`config.mk`:
```
export PLATFORM = ihp-sg13g2
export DESIGN_NAME = pipe_skid_reg
export DESIGN_NICKNAME = d
export VERILOG_FILES = /design/src/rtl/pipe_pkg.sv /design/src/rtl/pipe_skid_reg.sv
export SDC_FILE = /design/constraint.sdc
export NUM_CORES = 1
export LEC_CHECK = 0
export BUFFER_PORTS_ARGS = -buffer_cell sg13g2_buf_2
export CAP_MARGIN = 10
export CELL_PAD_IN_SITES_DETAIL_PLACEMENT = 0
export CELL_PAD_IN_SITES_GLOBAL_PLACEMENT = 1
export CORE_ASPECT_RATIO = 1.1
export CORE_MARGIN = 25
export CORE_UTILIZATION = 48
export DETAILED_ROUTE_END_ITERATION = 16
export PLACE_DENSITY_LB_ADDON = 0.1
export SYNTH_ARGS = -nofsm -noshare
export SYNTH_HDL_FRONTEND = slang
export SYNTH_SLANG_ARGS = --single-unit
```
`constraint.sdc`:
```
create_clock -name clk -period 7.45 [get_ports clk]
set_clock_uncertainty 0.15 [all_clocks]
set_input_delay 1.49 -clock clk [delete_from_list [all_inputs] [get_ports clk]]
set_output_delay 1.49 -clock clk [all_outputs]
set_load 0.005 [all_outputs]
```
`src/rtl/pipe_pkg.sv`:
```
// Shared definitions for the inter-stage pipeline registers.
// Occupancy encodings and the default bubble instruction.
// No logic; imported by each stage register.
package pipe_pkg;

  // Number of entries held by a skid stage register
  typedef enum logic [1:0] {
    OCC_EMPTY = 2'd0,
    OCC_ONE   = 2'd1,
    OCC_FULL  = 2'd2
  } occ_e;

  // RISC-V canonical NOP (addi x0, x0, 0), used to build the flush payload
  localparam logic [31:0] RV_NOP = 32'h00000013;

endpackage

```
`src/rtl/pipe_skid_reg.sv`:
```
// Generic pipeline stage register with a 2-entry skid buffer, flush and stall counter.
// Latency: 1 cycle from an accepted word to o_valid when the stage is empty.
// Backpressure: o_ready is registered (!skid_valid); up to two words are absorbed when i_ready drops.
module pipe_skid_reg
  import pipe_pkg::*;
#(
  parameter int                 NB_DATA    = 96,
  parameter logic [NB_DATA-1:0] FLUSH_DATA = {NB_DATA{1'b0}},
  parameter int                 NB_CNT     = 16
) (
  input  logic               clk,
  input  logic               i_rst,
  input  logic [NB_DATA-1:0] i_data,
  input  logic               i_valid,
  output logic               o_ready,
  output logic [NB_DATA-1:0] o_data,
  output logic               o_valid,
  input  logic               i_ready,
  input  logic               i_flush,
  output logic [1:0]         o_occupancy,
  output logic [NB_CNT-1:0]  o_stall_cnt
);

  logic [NB_DATA-1:0] r_main_data;
  logic               r_main_valid;
  logic [NB_DATA-1:0] r_skid_data;
  logic               r_skid_valid;
  occ_e               r_occ;
  logic [NB_CNT-1:0]  r_stall_cnt;

  logic w_push;
  logic w_pop;
  logic w_stall;

  // ready depends only on the skid register, so no combinational path from i_valid/i_ready
  assign w_push  = i_valid & ~r_skid_valid;
  assign w_pop   = r_main_valid & i_ready;
  assign w_stall = r_main_valid & ~i_ready;

  assign o_ready     = ~r_skid_valid;
  assign o_data      = r_main_data;
  assign o_valid     = r_main_valid;
  assign o_occupancy = r_occ;
  assign o_stall_cnt = r_stall_cnt;

  // Occupancy state machine: main register feeds the output, skid absorbs one extra word on stall
  always_ff @(posedge clk or posedge i_rst) begin
    if (i_rst) begin
      r_main_data  <= FLUSH_DATA;
      r_main_valid <= 1'b0;
      r_skid_data  <= FLUSH_DATA;
      r_skid_valid <= 1'b0;
      r_occ        <= OCC_EMPTY;
    end else if (i_flush) begin
      // flush wins over any push or pop in the same cycle
      r_main_data  <= FLUSH_DATA;
      r_main_valid <= 1'b0;
      r_skid_data  <= FLUSH_DATA;
      r_skid_valid <= 1'b0;
      r_occ        <= OCC_EMPTY;
    end else begin
      case (r_occ)
        OCC_EMPTY: begin
          if (w_push) begin
            r_main_data  <= i_data;
            r_main_valid <= 1'b1;
            r_occ        <= OCC_ONE;
          end
        end
        OCC_ONE: begin
          if (w_push && w_pop) begin
            r_main_data <= i_data;
          end else if (w_push) begin
            r_skid_data  <= i_data;
            r_skid_valid <= 1'b1;
            r_occ        <= OCC_FULL;
          end else if (w_pop) begin
            r_main_data  <= FLUSH_DATA;
            r_main_valid <= 1'b0;
            r_occ        <= OCC_EMPTY;
          end
        end
        OCC_FULL: begin
          // o_ready is low here, so only a pop can change state
          if (w_pop) begin
            r_main_data  <= r_skid_data;
            r_skid_data  <= FLUSH_DATA;
            r_skid_valid <= 1'b0;
            r_occ        <= OCC_ONE;
          end
        end
        default: begin
          r_main_data  <= FLUSH_DATA;
          r_main_valid <= 1'b0;
          r_skid_data  <= FLUSH_DATA;
          r_skid_valid <= 1'b0;
          r_occ        <= OCC_EMPTY;
        end
      endcase
    end
  end

  // Saturating count of cycles the downstream stage refused a valid word; flush leaves it alone
  always_ff @(posedge clk or posedge i_rst) begin
    if (i_rst) begin
      r_stall_cnt <= '0;
    end else if (w_stall && (r_stall_cnt != {NB_CNT{1'b1}})) begin
      r_stall_cnt <= r_stall_cnt + NB_CNT'(1);
    end
  end

endmodule

```
; Word-level counts from Yosys, hierarchy flattened
; Cells that the tools add are included.
[classes]
n_addsub = 1
mux = 26
bitwise = 5
n_reduce_logical = 7
n_eq_ne = 14
[op_table]
columns = cell, count
row1 = $mux W96, 8
row2 = $pmux W96 S3, 2
row3 = $ne A3 B3 Y1 const B, 6
row4 = $add A16 B1 Y16 const B, 1
row5 = $ne A16 B16 Y1 const B, 1
row6 = $mux W2, 6
row7 = $ne A4 B4 Y1 const B, 3
row8 = $reduce_and A4 Y1, 3
row9 = $mux W1, 7
row10 = $pmux W1 S3, 2
row11 = $pmux W2 S3, 1
row12 = $reduce_and A5 Y1, 1
row13 = $ne A2 B2 Y1 const B, 2
row14 = $and A1 B1 Y1, 3
row15 = $eq A2 B1 Y1 const B, 1
row16 = $eq A2 B2 Y1 const B, 1
row17 = $logic_and A1 B1 Y1, 2
row18 = $logic_not A2 Y1, 1
row19 = $not A1 Y1, 2
[word_totals]
elab_cells = 59
reg_bits = 212
out_inout_bits = 116
inputBits = 101

; Longest topological paths before layout
; Gate-level depths: netlist of run 1.
[logic_depth]
word_depth = 6
mapped_depth = 9
ltp_nobuf = 4

; Worst setup path before layout of run 1
; No wires, ideal clock.
[synth_path]
path_type = input -> register
from = in i_flush
to = reg r_skid_data[12]
arrival_time_ns = 2.251
n_path_buf = 5
path_stages = 9
setup_time_ns = 0.127
required_time_ns = 7.173
path_slack_ns = 4.922
path_cell_list = buf_4 > nor2_1 > buf_2 > and4_1 > buf_2 > buf_4 > buf_8 > nand2_1 > o21ai_1
[synth_via]
elab_chain_len = 2
elab_cells_between_ends = 6
cone_classes = eq/ne: 4 / mux: 1 / reduce/logical: 1
[synth_rtl]
columns = item, line
row1 = start: declaration, pipe_skid_reg.sv:19  ; input logic i_flush,
row2 = $ne A3 B3 Y1 (no line) or $ne A2 B2 Y1 (tied branches), --
row3 = $reduce_and A4 Y1 (no line), --
row4 = end signal: assignment, pipe_skid_reg.sv:74  ; r_skid_data <= i_data;
row5 = end: declaration, pipe_skid_reg.sv:26  ; logic [NB_DATA-1:0] r_skid_data;
; Parallel ways exist; a longest one is shown, timed or not.
; A chain may end at the register's enable or synchronous reset.

; Worst setup path in the final report of run 1
[layout_path]
from = in i_ready
to = reg r_main_data[72], in the netlist o_data[72]
[layout_via]
elab_chain_len = 5
elab_cells_between_ends = 9
cone_classes = eq/ne: 3 / mux: 3 / bitwise: 1 / reduce/logical: 2
[layout_rtl]
columns = item, line
row1 = start: declaration, pipe_skid_reg.sv:18  ; input logic i_ready,
row2 = $and A1 B1 Y1 *, pipe_skid_reg.sv:37  ; assign w_pop = r_main_valid & i_ready;
row3 = $logic_and A1 B1 Y1, pipe_skid_reg.sv:71  ; if (w_push && w_pop) begin
row4 = $mux W96, pipe_skid_reg.sv:71
row5 = $pmux W96 S3, pipe_skid_reg.sv:62  ; case (r_occ)
row6 = $mux W96, pipe_skid_reg.sv:54  ; end else if (i_flush) begin
row7 = end signal: assignment, pipe_skid_reg.sv:65  ; r_main_data <= i_data;
row8 = end signal: assignment, pipe_skid_reg.sv:72  ; r_main_data <= i_data;
row9 = end signal: assignment, pipe_skid_reg.sv:86  ; r_main_data <= r_skid_data;
row10 = end: declaration, pipe_skid_reg.sv:24  ; logic [NB_DATA-1:0] r_main_data;
; Every way passes the cells marked *; elsewhere a longest branch is shown, timed or not.

==> flow_summary_export.csv, run 1 <==
group,metric,value,unit
outcome,outcome,"finished, final reports clean",
clocking,ctsResizeCount,0,
pwr,p_per_area,133.7,mW/mm^2
layout,register_area,0.01039,mm^2
clocking,clock_latency,0.30,ns
clocking,numCtsBuffers,32,
placement,io_buffers,216,
sta,rsz0062_at_grt,"no",
logic_synthesis,yosys.area.top_type,"dfrbpq_1",
sta,fmax,274.4,MHz
logic_synthesis,synth-warning-count,1,
floorplan,nWellTaps,0,
detailed_routing,wl_metal2,20.68,mm
clocking,cts_buffer_depth,3,
detailed_routing,wl,40.24,mm
floorplan,die_h,257.3,um
layout,nets,1492,
global_route,grt_antenna_before_repair,0,
layout,fill_cells,2070,
global_route,grt_pass1_vias,8980,
sta,hold_viol_final,0,
clocking,cts-hold-fix-buffers,0,
worst_setup_path,critPathMostFrequentCell,"buf_1",
placement,dpl.cell_count,1357,
detailed_routing,drtPass1Iterations,4,
layout,multi_input_area,0.006775,mm^2
job,drv_cap,0,
detailed_routing,routed-wl-metal4,261,um
pwr,power_frac_clock,0.307,
logic_synthesis,ys_top_cells_by_area,"dfrbpq_1, mux2_1, o21ai_1, nand2_1, nand4_1",
clocking,clkSlewWorstSetupHoldPaths,0.03,ns
worst_setup_path,rrSetupSlack,4.78,ns
worst_setup_path,slowest_stage,"nor3_1",
pwr,p_total,2.977,mW
detailed_routing,antenna_left,0,
detailed_routing,vias,8268,
worst_setup_path,cp_slowest_stage_delay,0.44,ns
global_route,grtUsageTotal,0.08535,
floorplan,rows,54,
detailed_routing,wl_per_cell,28.93,um
worst_setup_path,required,7.48,ns
pwr,p_seq_frac,0.581,
pwr,p_sw_frac,0.1823,
clocking,cts_tree,"built",
detailed_routing,wl_metal3,19.31,mm
placement,dpl_cell_area,0.02086,mm^2
worst_setup_path,cp.arrival,3.68,ns
sta,setup_ws,3.805,ns
global_route,grt_pass1_wl,61.68,mm
worst_setup_path,crit_fanout,8,
floorplan,die_area,0.06137,mm^2
clocking,cts_root_buffer,"buf_8",
floorplan,coreArea,0.03831,mm^2
placement,place_worst_setup_slack,3.475,ns
detailed_routing,drt-initial-drc-count,386,
sta,finalSetupViolations,0,
logic_synthesis,yosys_most_used_dff,"dfrbpq_1",
global_route,grt_max_degree,9,
worst_setup_path,path_cells,"buf_2 > nand2_1 > nor2_1 > nor3_1 > buf_1 > buf_1 > buf_1 > buf_1 > buf_1 > mux2_1",
clocking,cts_max_level,2,
min_path,min_path_type,"reg -> reg",
sta,slew_viol_final,0,
pwr,p_switching,542.7,uW
logic_synthesis,syn_area,0.01876,mm^2
logic_synthesis,yosys_register_bits,212,
worst_setup_path,startpoint_type,"primary input",
clocking,cts_setup_buffers,0,
logic_synthesis,synth.avg_cell_area,17.37,um^2
placement,place_hpwl,32.34,mm
sta,min_period,3.645,ns
global_route,grt_remaining_overflow,0,
pwr,power.internal,2.433,mW
pwr,power.leakage,1129,nW
floorplan,pin_count,217,
layout,layoutNonFillerInstCount,1391,
layout,area_growth,18.66,%
clocking,cts.sinks,212,
pwr,vdd_drop_max,3.563,mV
sta,tightest_slew,0.5315,ns
worst_setup_path,crit_family,"buffers and inverters",
worst_setup_path,critPathKind,"in -> reg",
layout,drive_above_1_share,0.1819,
detailed_routing,drc,0,
floorplan,die_w,238.5,um
sta,post-route-period-util,0.4892,
logic_synthesis,netlist_instances,1080,
logic_synthesis,synth.net_count,1181,
layout,diodes,0,
detailed_routing,vias_per_cell,5.944,
logic_synthesis,ys_types,24,
logic_synthesis,yosysSeqAreaShare,0.5537,
placement,gp_congestion,0.5295,
sta,drv_fanout,0,
worst_setup_path,cp-end-kind,"flop",
worst_setup_path,critical_path_buf_inv_count,6,
floorplan,initial_core_util,0.4896,
sta,slew-limit-headroom,0.7880,
pwr,combPwrFrac,0.112,
logic_synthesis,synth_top_area_share,0.5537,
sta,tns,0,ns
layout,finish.instance_area,0.02226,mm^2
==> state kept, by name, indices dropped and copies added (netlist names) <==
signal and flops:
o_stall_cnt 16, r_skid_data 96, o_valid 1, o_occupancy 2, r_skid_valid 1, o_data 96
==> power groups by stage <==
| stage | combinational (mW) | clock [mW] | sequential (mW) |
|---|---|---|---|
| global route | 0.371 | 0.965 | 1.74 |
| CTS | 0.338 | 0.922 | 1.73 |
| detailed placement | 0.337 | 0 | 1.74 |
| floorplan | 0.201 | 0 | 1.75 |
| global placement | 0.334 | 0 | 1.74 |
| finish | 0.333 | 0.914 | 1.73 |
==> layout by cell type, fill, tap and decap left out, types with 2 or more instances in the layout <==
| cell type | instances |
|---|---|
| buf_2 | 216 |
| and4_1 | 3 |
| o21ai_1 | 200 |
| buf_16 | 28 |
| nand3_1 | 8 |
| and2_1 | 4 |
| nand4_1 | 102 |
| dfrbpq_1 | 212 |
| nand2_1 | 202 |
| nor2b_1 | 2 |
| mux2_1 | 100 |
| buf_8 | 5 |
| and3_1 | 2 |
| nor3_1 | 5 |
| xnor2_1 | 3 |
| inv_1 | 110 |
| buf_1 | 156 |
| nor2_1 | 11 |
| a21oi_1 | 16 |
==> worst paths after layout <==
check / startpoint / end / depth (start not counted)
max: i_ready / o_data[72]$_DFFE_PP0P_ / 10
min: r_skid_data[12]$_DFFE_PP0P_ / r_skid_data[12]$_DFFE_PP0P_ / 2
max reg2reg: o_occupancy[1]$_DFFE_PP0P_ / o_data[72]$_DFFE_PP0P_ / 9
min reg2reg: r_skid_data[12]$_DFFE_PP0P_ / r_skid_data[12]$_DFFE_PP0P_ / 2
max in group asynchronous: i_rst / o_data[53]$_DFFE_PP0P_ / 8
min in group asynchronous: i_rst / o_data[93]$_DFFE_PP0P_ / 2
==> layout make-up <==
cell class / count / share of cell area
Multi-Input combinational cell: 662 / 0.3044
Clock inverter: 1 / 0.0004891
Clock buffer: 33 / 0.06236
Inverter: 111 / 0.02723
Sequential cell: 212 / 0.4666
Timing Repair Buffer: 372 / 0.1389
==> synthesized netlist by cell type (all sizes together) (4+ instances only) <==
master and n:
o21ai 200, nand3 8, nor3 6, inv 111, nand4 102, mux2 100
and2 4, dfrbpq 212, nand2 202, buf 95, a21oi 16, nor2 11
==> per-stage QoR <==
step           hold WS, ns  utilization
4_1_cts             0.1482       0.5810
2_1_floorplan       0.1263            -
6_report            0.1452       0.5810
3_5_place_dp        0.1385       0.5445
3_3_place_gp        0.1362       0.5445
5_1_grt             0.1580       0.5810
==> layer usage <==
| metal | track usage | share of wire | vias up |
|---|---|---|---|
| Metal4 | 0 | 0.0065 | 0 |
| Metal1 | - | - | 4458 |
| Metal3 | 0.1471 | 0.48 | 45 |
| Metal5 | 0 | 0 | - |
| Metal2 | 0.1996 | 0.51 | 3765 |
==> kinds of logic (layout without fill, tap and decap cells) <==
| group | after synthesis | in the layout | share of synthesized area |
|---|---|---|---|
| simple gates | 343 | 343 | 0.1577 |
| mux | 100 | 100 | 0.09673 |
| flops | 212 | 212 | 0.5537 |
| compound gates | 216 | 216 | 0.1045 |
| buf+inv | 206 | 517 | 0.08512 |
| xor+xnor | 3 | 3 | 0.002322 |
==> worst register-to-register path, stage delays in order, from the launching register on <==
cell and delay [ns]:
dfrbpq_1 0.21, buf_1 0.18, nor3_1 0.08, nor3_1 0.44, buf_1 0.32, buf_1 0.29, buf_1 0.21, buf_1 0.21
buf_1 0.26, mux2_1 0.22
Note: power is estimated with default switching activity, not from simulation.
==> inputs of run 2 (changes only) <==
--- a/config.mk
+++ b/config.mk
@@ -5,13 +5,14 @@
 export SDC_FILE = /design/constraint.sdc
 export NUM_CORES = 1
 export LEC_CHECK = 0
+export ABC_AREA = 1
 export BUFFER_PORTS_ARGS = -buffer_cell sg13g2_buf_2
 export CAP_MARGIN = 10
 export CELL_PAD_IN_SITES_DETAIL_PLACEMENT = 0
 export CELL_PAD_IN_SITES_GLOBAL_PLACEMENT = 1
 export CORE_ASPECT_RATIO = 1.1
 export CORE_MARGIN = 25
-export CORE_UTILIZATION = 48
+export CORE_UTILIZATION = 44
 export DETAILED_ROUTE_END_ITERATION = 16
 export PLACE_DENSITY_LB_ADDON = 0.1
 export SYNTH_ARGS = -nofsm -noshare
==> constraint.sdc (replaced) <==
create_clock -name clk -period 3.7 [get_ports clk]
set_clock_uncertainty 0.15 [all_clocks]
set_input_delay 0.74 -clock clk [delete_from_list [all_inputs] [get_ports clk]]
set_output_delay 0.74 -clock clk [all_outputs]
set_load 0.005 [all_outputs]
==> run 2 against run 1 <==
  * Final cell count shrank 7.3%
  * Area after synthesis decreased by 6.0%
  * Register-to-register slack got worse by 3.1 ns
  * Total power rose to 2.6 times the previous value
  * Combinational power grew to 5.1 times the previous value
  * Sequential power rose by 140%
  * Setup slack got worse by 2.5 ns
  * Synthesized cell count is 9.4% lower
  * First-iteration DRC count increased by 3.4%
  * Critical endpoint is now r_skid_data[13]$_DFFE_PP0P_
  * Largest cell class unchanged
  * Largest power group unchanged
==> flow_summary_export.csv, run 2 <==
group,metric,value,unit
layout,finish.instance_area,0.02136,mm^2
worst_setup_path,startpoint_type,"primary input",
global_route,top_usage_layer,"Metal2",
clocking,ctsResizeCount,0,
pwr,vdd_drop_max,8.001,mV
floorplan,die_h,260.0,um
logic_synthesis,yosys_most_used_dff,"dfrbpq_1",
clocking,cts-hold-fix-buffers,0,
logic_synthesis,synth.avg_cell_area,18.03,um^2
worst_setup_path,slowest_stage,"buf_1",
logic_synthesis,netlist_instances,978,
sta,drv_fanout,0,
global_route,grt_pass1_vias,8350,
clocking,cts_setup_buffers,0,
detailed_routing,vias,7704,
layout,drive_above_1_share,0.2056,
sta,finalSetupViolations,0,
global_route,use_metal3,0.1395,
layout,diodes,0,
layout,final_cell_mix,"buf_2, dfrbpq_1, o21ai_1",
detailed_routing,vias_per_cell,5.977,
detailed_routing,wl,39.17,mm
logic_synthesis,yosys_register_bits,212,
layout,area_growth,21.15,%
worst_setup_path,cp-end-kind,"flop",
global_route,grt_pass1_wl,59.40,mm
floorplan,rows,55,
placement,gp_congestion,0.5445,
worst_setup_path,cp.arrival,2.39,ns
min_path,hp-start,"o_stall_cnt[8]$_DFFE_PP0P_",
worst_setup_path,required,3.72,ns
sta,tns,0,ns
min_path,hold_path_depth,1,
logic_synthesis,synth_top_area_share,0.5890,
sta,slew-limit-headroom,0.8283,
job,drv_cap,0,
layout,nets,1390,
clocking,clkSlewWorstSetupHoldPaths,0.03,ns
floorplan,die_area,0.06261,mm^2
clocking,cts_buffer_depth,3,
logic_synthesis,ys_top_cells_by_area,"dfrbpq_1, o21ai_1, nand3_1, mux2_1, inv_1",
pwr,p_per_area,360.1,mW/mm^2
global_route,grtUsageTotal,0.08102,
global_route,grt_max_degree,9,
clocking,numCtsBuffers,32,
worst_setup_path,critPathMostFrequentCell,"inv_1",
floorplan,coreArea,0.03952,mm^2
logic_synthesis,ys_types,26,
outcome,outcome,"finished, final reports clean",
worst_setup_path,cp.depth,13,
floorplan,die_w,240.9,um
logic_synthesis,synth-warning-count,1,
placement,io_buffers,216,
worst_setup_path,cp_slowest_stage_delay,0.22,ns
sta,hold_viol_final,0,
floorplan,pin_count,217,
clocking,clock_latency,0.30,ns
worst_setup_path,critPathKind,"in -> reg",
clocking,cts_root_buffer,"buf_8",
sta,min_period,2.367,ns
detailed_routing,antenna_left,0,
clocking,cts_tree,"built",
global_route,use_metal4,0,
global_route,globalRoutemetal2Util,0.1890,
logic_synthesis,syn_area,0.01763,mm^2
worst_setup_path,crit_family,"buffers and inverters",
sta,slew_viol_final,0,
logic_synthesis,yosysMostFrequentCell,"dfrbpq_1",
worst_setup_path,critical_path_buf_inv_count,8,
logic_synthesis,synth.net_count,1079,
detailed_routing,drtPass1Iterations,5,
sta,post-route-period-util,0.6398,
placement,dpl_cell_area,0.01996,mm^2
worst_setup_path,path_cells,"buf_2 > inv_1 > nand3_1 > inv_1 > a22oi_1 > inv_1 > a21oi_1 > nand2_1 > inv_2 > buf_2 > buf_1 > buf_1 > o21ai_1",
worst_setup_path,reg2reg_depth,10,
floorplan,nWellTaps,0,
logic_synthesis,yosysSeqAreaShare,0.5890,
clocking,cts_max_level,2,
worst_setup_path,crit_fanout,8,
detailed_routing,drc,0,
sta,tightest_slew,0.4306,ns
logic_synthesis,synth_common_cells,"dfrbpq_1, o21ai_1, nand3_1",
global_route,grt_antenna_before_repair,0,
global_route,grt_remaining_overflow,0,
placement,place_hpwl,31.14,mm
layout,final_common_cell,"buf_2",
detailed_routing,wl_per_cell,30.39,um
pwr,power.leakage,1264,nW
logic_synthesis,yosys.area.top_type,"dfrbpq_1",
min_path,min_path_type,"reg -> reg",
clocking,cts.sinks,212,
floorplan,initial_core_util,0.4462,
sta,fmax,422.4,MHz
sta,rsz0062_at_grt,"no",
worst_setup_path,startpoint,"i_flush",
detailed_routing,drt-initial-drc-count,399,
worst_setup_path,reg2reg_from,"o_valid$_DFFE_PP0P_",
run 2: changes by cell type in the layout (fill, tap and decap cells not counted), moves of 13 or more:
cell	before	now
a22oi_1	0	13
buf_1	156	133
mux2_1	100	84
nand2_1	202	24
nand3_1	8	178
nand4_1	102	3
nor2_1	11	37
o21ai_1	200	186
run 2: through the flow:
stage          hold WS, ns  worst slack, ns  utilization  power [mW]  cells
2_1_floorplan       0.1190           0.7806            -       5.170    978
5_1_grt             0.1456            1.158       0.5405       8.042   1289
4_1_cts             0.1414            1.340       0.5405       7.746   1289
6_report            0.1363            1.333       0.5405       7.693   1289
3_5_place_dp        0.1325            1.020       0.5051       5.888   1255
3_3_place_gp        0.1294            1.132       0.5051       5.879   1255
run 2: worst paths after layout:
check	end	slack, ns
min	o_stall_cnt[8]$_DFFE_PP0P_	0.14
max in group asynchronous	r_skid_data[8]$_DFFE_PP0P_	1.87
max reg2reg	r_skid_data[13]$_DFFE_PP0P_	1.69
max	r_skid_data[13]$_DFFE_PP0P_	1.33
min in group asynchronous	o_data[30]$_DFFE_PP0P_	0.57
min reg2reg	o_stall_cnt[8]$_DFFE_PP0P_	0.14
run 2: cells by family (layout without fill, tap and decap cells):
| group | count (synthesis) | in the layout | share of synthesized area |
|---|---|---|---|
| AO/OA/AOI/OAI | 217 | 217 | 0.1130 |
| XOR/XNOR | 11 | 11 | 0.009056 |
| buffers and inverters | 197 | 508 | 0.07378 |
| flip-flops | 212 | 212 | 0.5890 |
| multiplexers | 84 | 84 | 0.08644 |
| AND/OR/NAND/NOR | 257 | 257 | 0.1287 |
run 2: cell type report:
cell class                 count  area, um^2
timing repair buffer         355        2979
multi-input combinational    569        5946
inverter                     119       651.4
sequential                   212       10390
clock buffer                  33        1388
clock inverter                 1       10.89
fill                        2201       18160
run 2: per-layer routing:
layer   share of wire  up-vias  wire length (um)
Metal1              -     4114                 -
Metal5              0        -                 0
Metal2           0.51     3511             19990
Metal4          0.011        0               420
Metal3           0.48       79             18760
run 2: power breakdown:
| part | switching, mW | internal [mW] |
|---|---|---|
| Combinational | 0.921 | 0.777 |
| Sequential | 0.188 | 3.95 |
| Clock | 0.661 | 1.19 |
==> inputs of run 3 (changes only) <==
==> constraint.sdc (replaced) <==
create_clock -name clk -period 2.3 [get_ports clk]
set_clock_uncertainty 0.15 [all_clocks]
set_input_delay 0.46 -clock clk [delete_from_list [all_inputs] [get_ports clk]]
set_output_delay 0.46 -clock clk [all_outputs]
set_load 0.005 [all_outputs]
==> run 3 against run 2 <==
  * Global-route usage increased by 0.21 points
  * Non-clock buffer count is 23 higher
  * Final cell count rose by 1.8%
  * Critical endpoint is now r_skid_data[2]$_DFFE_PP0P_
  * Largest cell class unchanged
  * Clock-buffer cell count unchanged
  * Sequential share of layout area shrank 0.41 points
  * Flip-flop and latch count stayed put
  * Critical path type unchanged
  * Die area did not move
  * Sequential power rose by 61%
  * Register-to-register slack got worse by 1.1 ns
==> flow_summary_export.csv, run 3 (synthesized netlist as in run 2, its figures left out) <==
group,metric,value,unit
sta,slew-limit-headroom,0.8490,
sta,tightest_slew,0.3786,ns
worst_setup_path,startpoint_type,"primary input",
worst_setup_path,reg2reg_to,"o_data[51]$_DFFE_PP0P_",
global_route,grtUsageTotal,0.08317,
layout,diodes,0,
clocking,clock_latency,0.30,ns
clocking,cts_max_level,2,
worst_setup_path,cp.arrival,1.83,ns
worst_setup_path,reg2reg_from,"o_occupancy[0]$_DFFE_PP0P_",
global_route,grt_remaining_overflow,0,
floorplan,pin_count,217,
layout,fill_cells,2191,
worst_setup_path,critical_path_buf_inv_count,6,
floorplan,nWellTaps,0,
worst_setup_path,slowest_stage,"nand2_1",
min_path,hold_path_end,"o_stall_cnt[8]$_DFFE_PP0P_",
min_path,hp-start,"o_stall_cnt[8]$_DFFE_PP0P_",
layout,final_cell_mix,"buf_2, dfrbpq_1, o21ai_1",
global_route,grt_antenna_before_repair,0,
worst_setup_path,crit_family,"buffers and inverters",
sta,finalSetupViolations,0,
detailed_routing,wl,39.91,mm
sta,setup_ws,0.4901,ns
detailed_routing,antenna_left,0,
clocking,clkSlewWorstSetupHoldPaths,0.03,ns
layout,drive_above_1_share,0.2035,
detailed_routing,drtPass1Iterations,4,
worst_setup_path,critPathKind,"in -> reg",
pwr,p_switching,2.842,mW
sta,rsz0062_at_grt,"no",
floorplan,initial_core_util,0.4462,
placement,place_worst_setup_slack,0.1721,ns
sta,fmax,552.5,MHz
worst_setup_path,crit_fanout,8,
sta,holdWs,0.1362,ns
worst_setup_path,path_cells,"buf_2 > inv_1 > nand3_1 > inv_1 > a22oi_1 > buf_1 > buf_1 > nand2_1 > buf_2 > o21ai_1",
min_path,min_path_type,"reg -> reg",
placement,place_hpwl,32.12,mm
detailed_routing,drc,0,
layout,nets,1413,
pwr,combPwrFrac,0.223,
worst_setup_path,rrSetupSlack,0.56,ns
sta,slew_viol_final,0,
detailed_routing,drt-initial-drc-count,355,
layout,multi_input_area,0.005946,mm^2
pwr,power_frac_clock,0.240,
worst_setup_path,required,2.32,ns
layout,final_common_cell,"buf_2",
layout,register_area,0.01039,mm^2
clocking,ctsResizeCount,0,
sta,min_period,1.810,ns
clocking,cts_buffer_depth,3,
detailed_routing,vias_per_cell,5.935,
detailed_routing,wl_per_cell,30.42,um
outcome,outcome,"finished, final reports clean",
floorplan,die_h,260.0,um
sta,tns,0,ns
placement,io_buffers,216,
global_route,grt_pass1_wl,60.92,mm
global_route,grt_pass1_vias,8448,
clocking,numCtsBuffers,32,
worst_setup_path,startpoint,"i_flush",
floorplan,rows,55,
pwr,power.leakage,1252,nW
floorplan,die_w,240.9,um
sta,hold_viol_final,0,
clocking,cts_setup_buffers,0,
clocking,cts_tree,"built",
sta,post-route-period-util,0.7869,
worst_setup_path,cp-end-kind,"flop",
clocking,cts.sinks,212,
pwr,power.internal,9.549,mW
clocking,cts_root_buffer,"buf_8",
job,drv_cap,0,
worst_setup_path,reg2reg_depth,8,
detailed_routing,vias,7787,
pwr,p_sw_frac,0.2294,
worst_setup_path,cp_slowest_stage_delay,0.27,ns
min_path,hold_path_depth,1,
placement,dpl_cell_area,0.02014,mm^2
floorplan,die_area,0.06261,mm^2
clocking,cts-hold-fix-buffers,0,
floorplan,coreArea,0.03952,mm^2
pwr,vdd_drop_max,7.049,mV
global_route,grt_max_degree,9,
layout,area_growth,22.17,%
placement,gp_congestion,0.5418,
pwr,p_per_area,575.3,mW/mm^2
pwr,p_seq_frac,0.537,
sta,drv_fanout,0,
layout,finish.instance_area,0.02154,mm^2
-- run 3: cell count changes in the layout (fill, tap and decap cells not counted) --
| cell | before | now |
|---|---|---|
| buf_1 | 133 | 154 |
| buf_2 | 222 | 223 |
| buf_4 | 0 | 1 |
| inv_2 | 2 | 1 |
| inv_4 | 1 | 2 |
-- run 3: metal layers --
| layer | routed length, um | track usage | share of wire |
|---|---|---|---|
| Metal2 | 20890 | 0.1955 | 0.52 |
| Metal3 | 18610 | 0.1411 | 0.47 |
| Metal4 | 396 | 0.001095 | 0.0099 |
| Metal5 | 3 | 0 | 0.000075 |
-- run 3: cell type report --
class | count | share of cell area
sequential | 212 | 0.4821
timing repair buffer | 378 | 0.1465
multi-input combinational | 569 | 0.2760
inverter | 119 | 0.03041
clock buffer | 33 | 0.06444
clock inverter | 1 | 0.0005054
-- run 3: stage by stage --
| stage | std cells | util | power (mW) |
|---|---|---|---|
| global route | 1312 | 0.5451 | 12.95 |
| global placement | 1278 | 0.5097 | 9.494 |
| detailed placement | 1278 | 0.5097 | 9.518 |
| finish | 1312 | 0.5451 | 12.39 |
| floorplan | 978 | - | 8.300 |
| CTS | 1312 | 0.5451 | 12.49 |
-- run 3: power by group through the flow --
stage	clock [mW]	combinational [mW]	sequential, mW
finish	2.97	2.77	6.66
global route	3.13	3.09	6.74
CTS	3.00	2.82	6.67
detailed placement	0	2.81	6.71
global placement	0	2.79	6.71
floorplan	0	1.65	6.65
-- run 3: worst max path at each step --
| stage | end | slack [ns] | depth (start not counted) |
|---|---|---|---|
| finish | r_skid_data[2]$_DFFE_PP0P_ | 0.49 | 10 |
| global route | r_skid_data[2]$_DFFE_PP0P_ | 0.34 | 10 |
| CTS | o_data[41]$_DFFE_PP0P_ | 0.49 | 10 |
| detailed placement | o_data[41]$_DFFE_PP0P_ | 0.17 | 10 |
| global placement | o_data[48]$_DFFE_PP0P_ | 0.25 | 10 |
| floorplan | o_data[0]$_DFFE_PP0P_ | 0.55 | 1 |
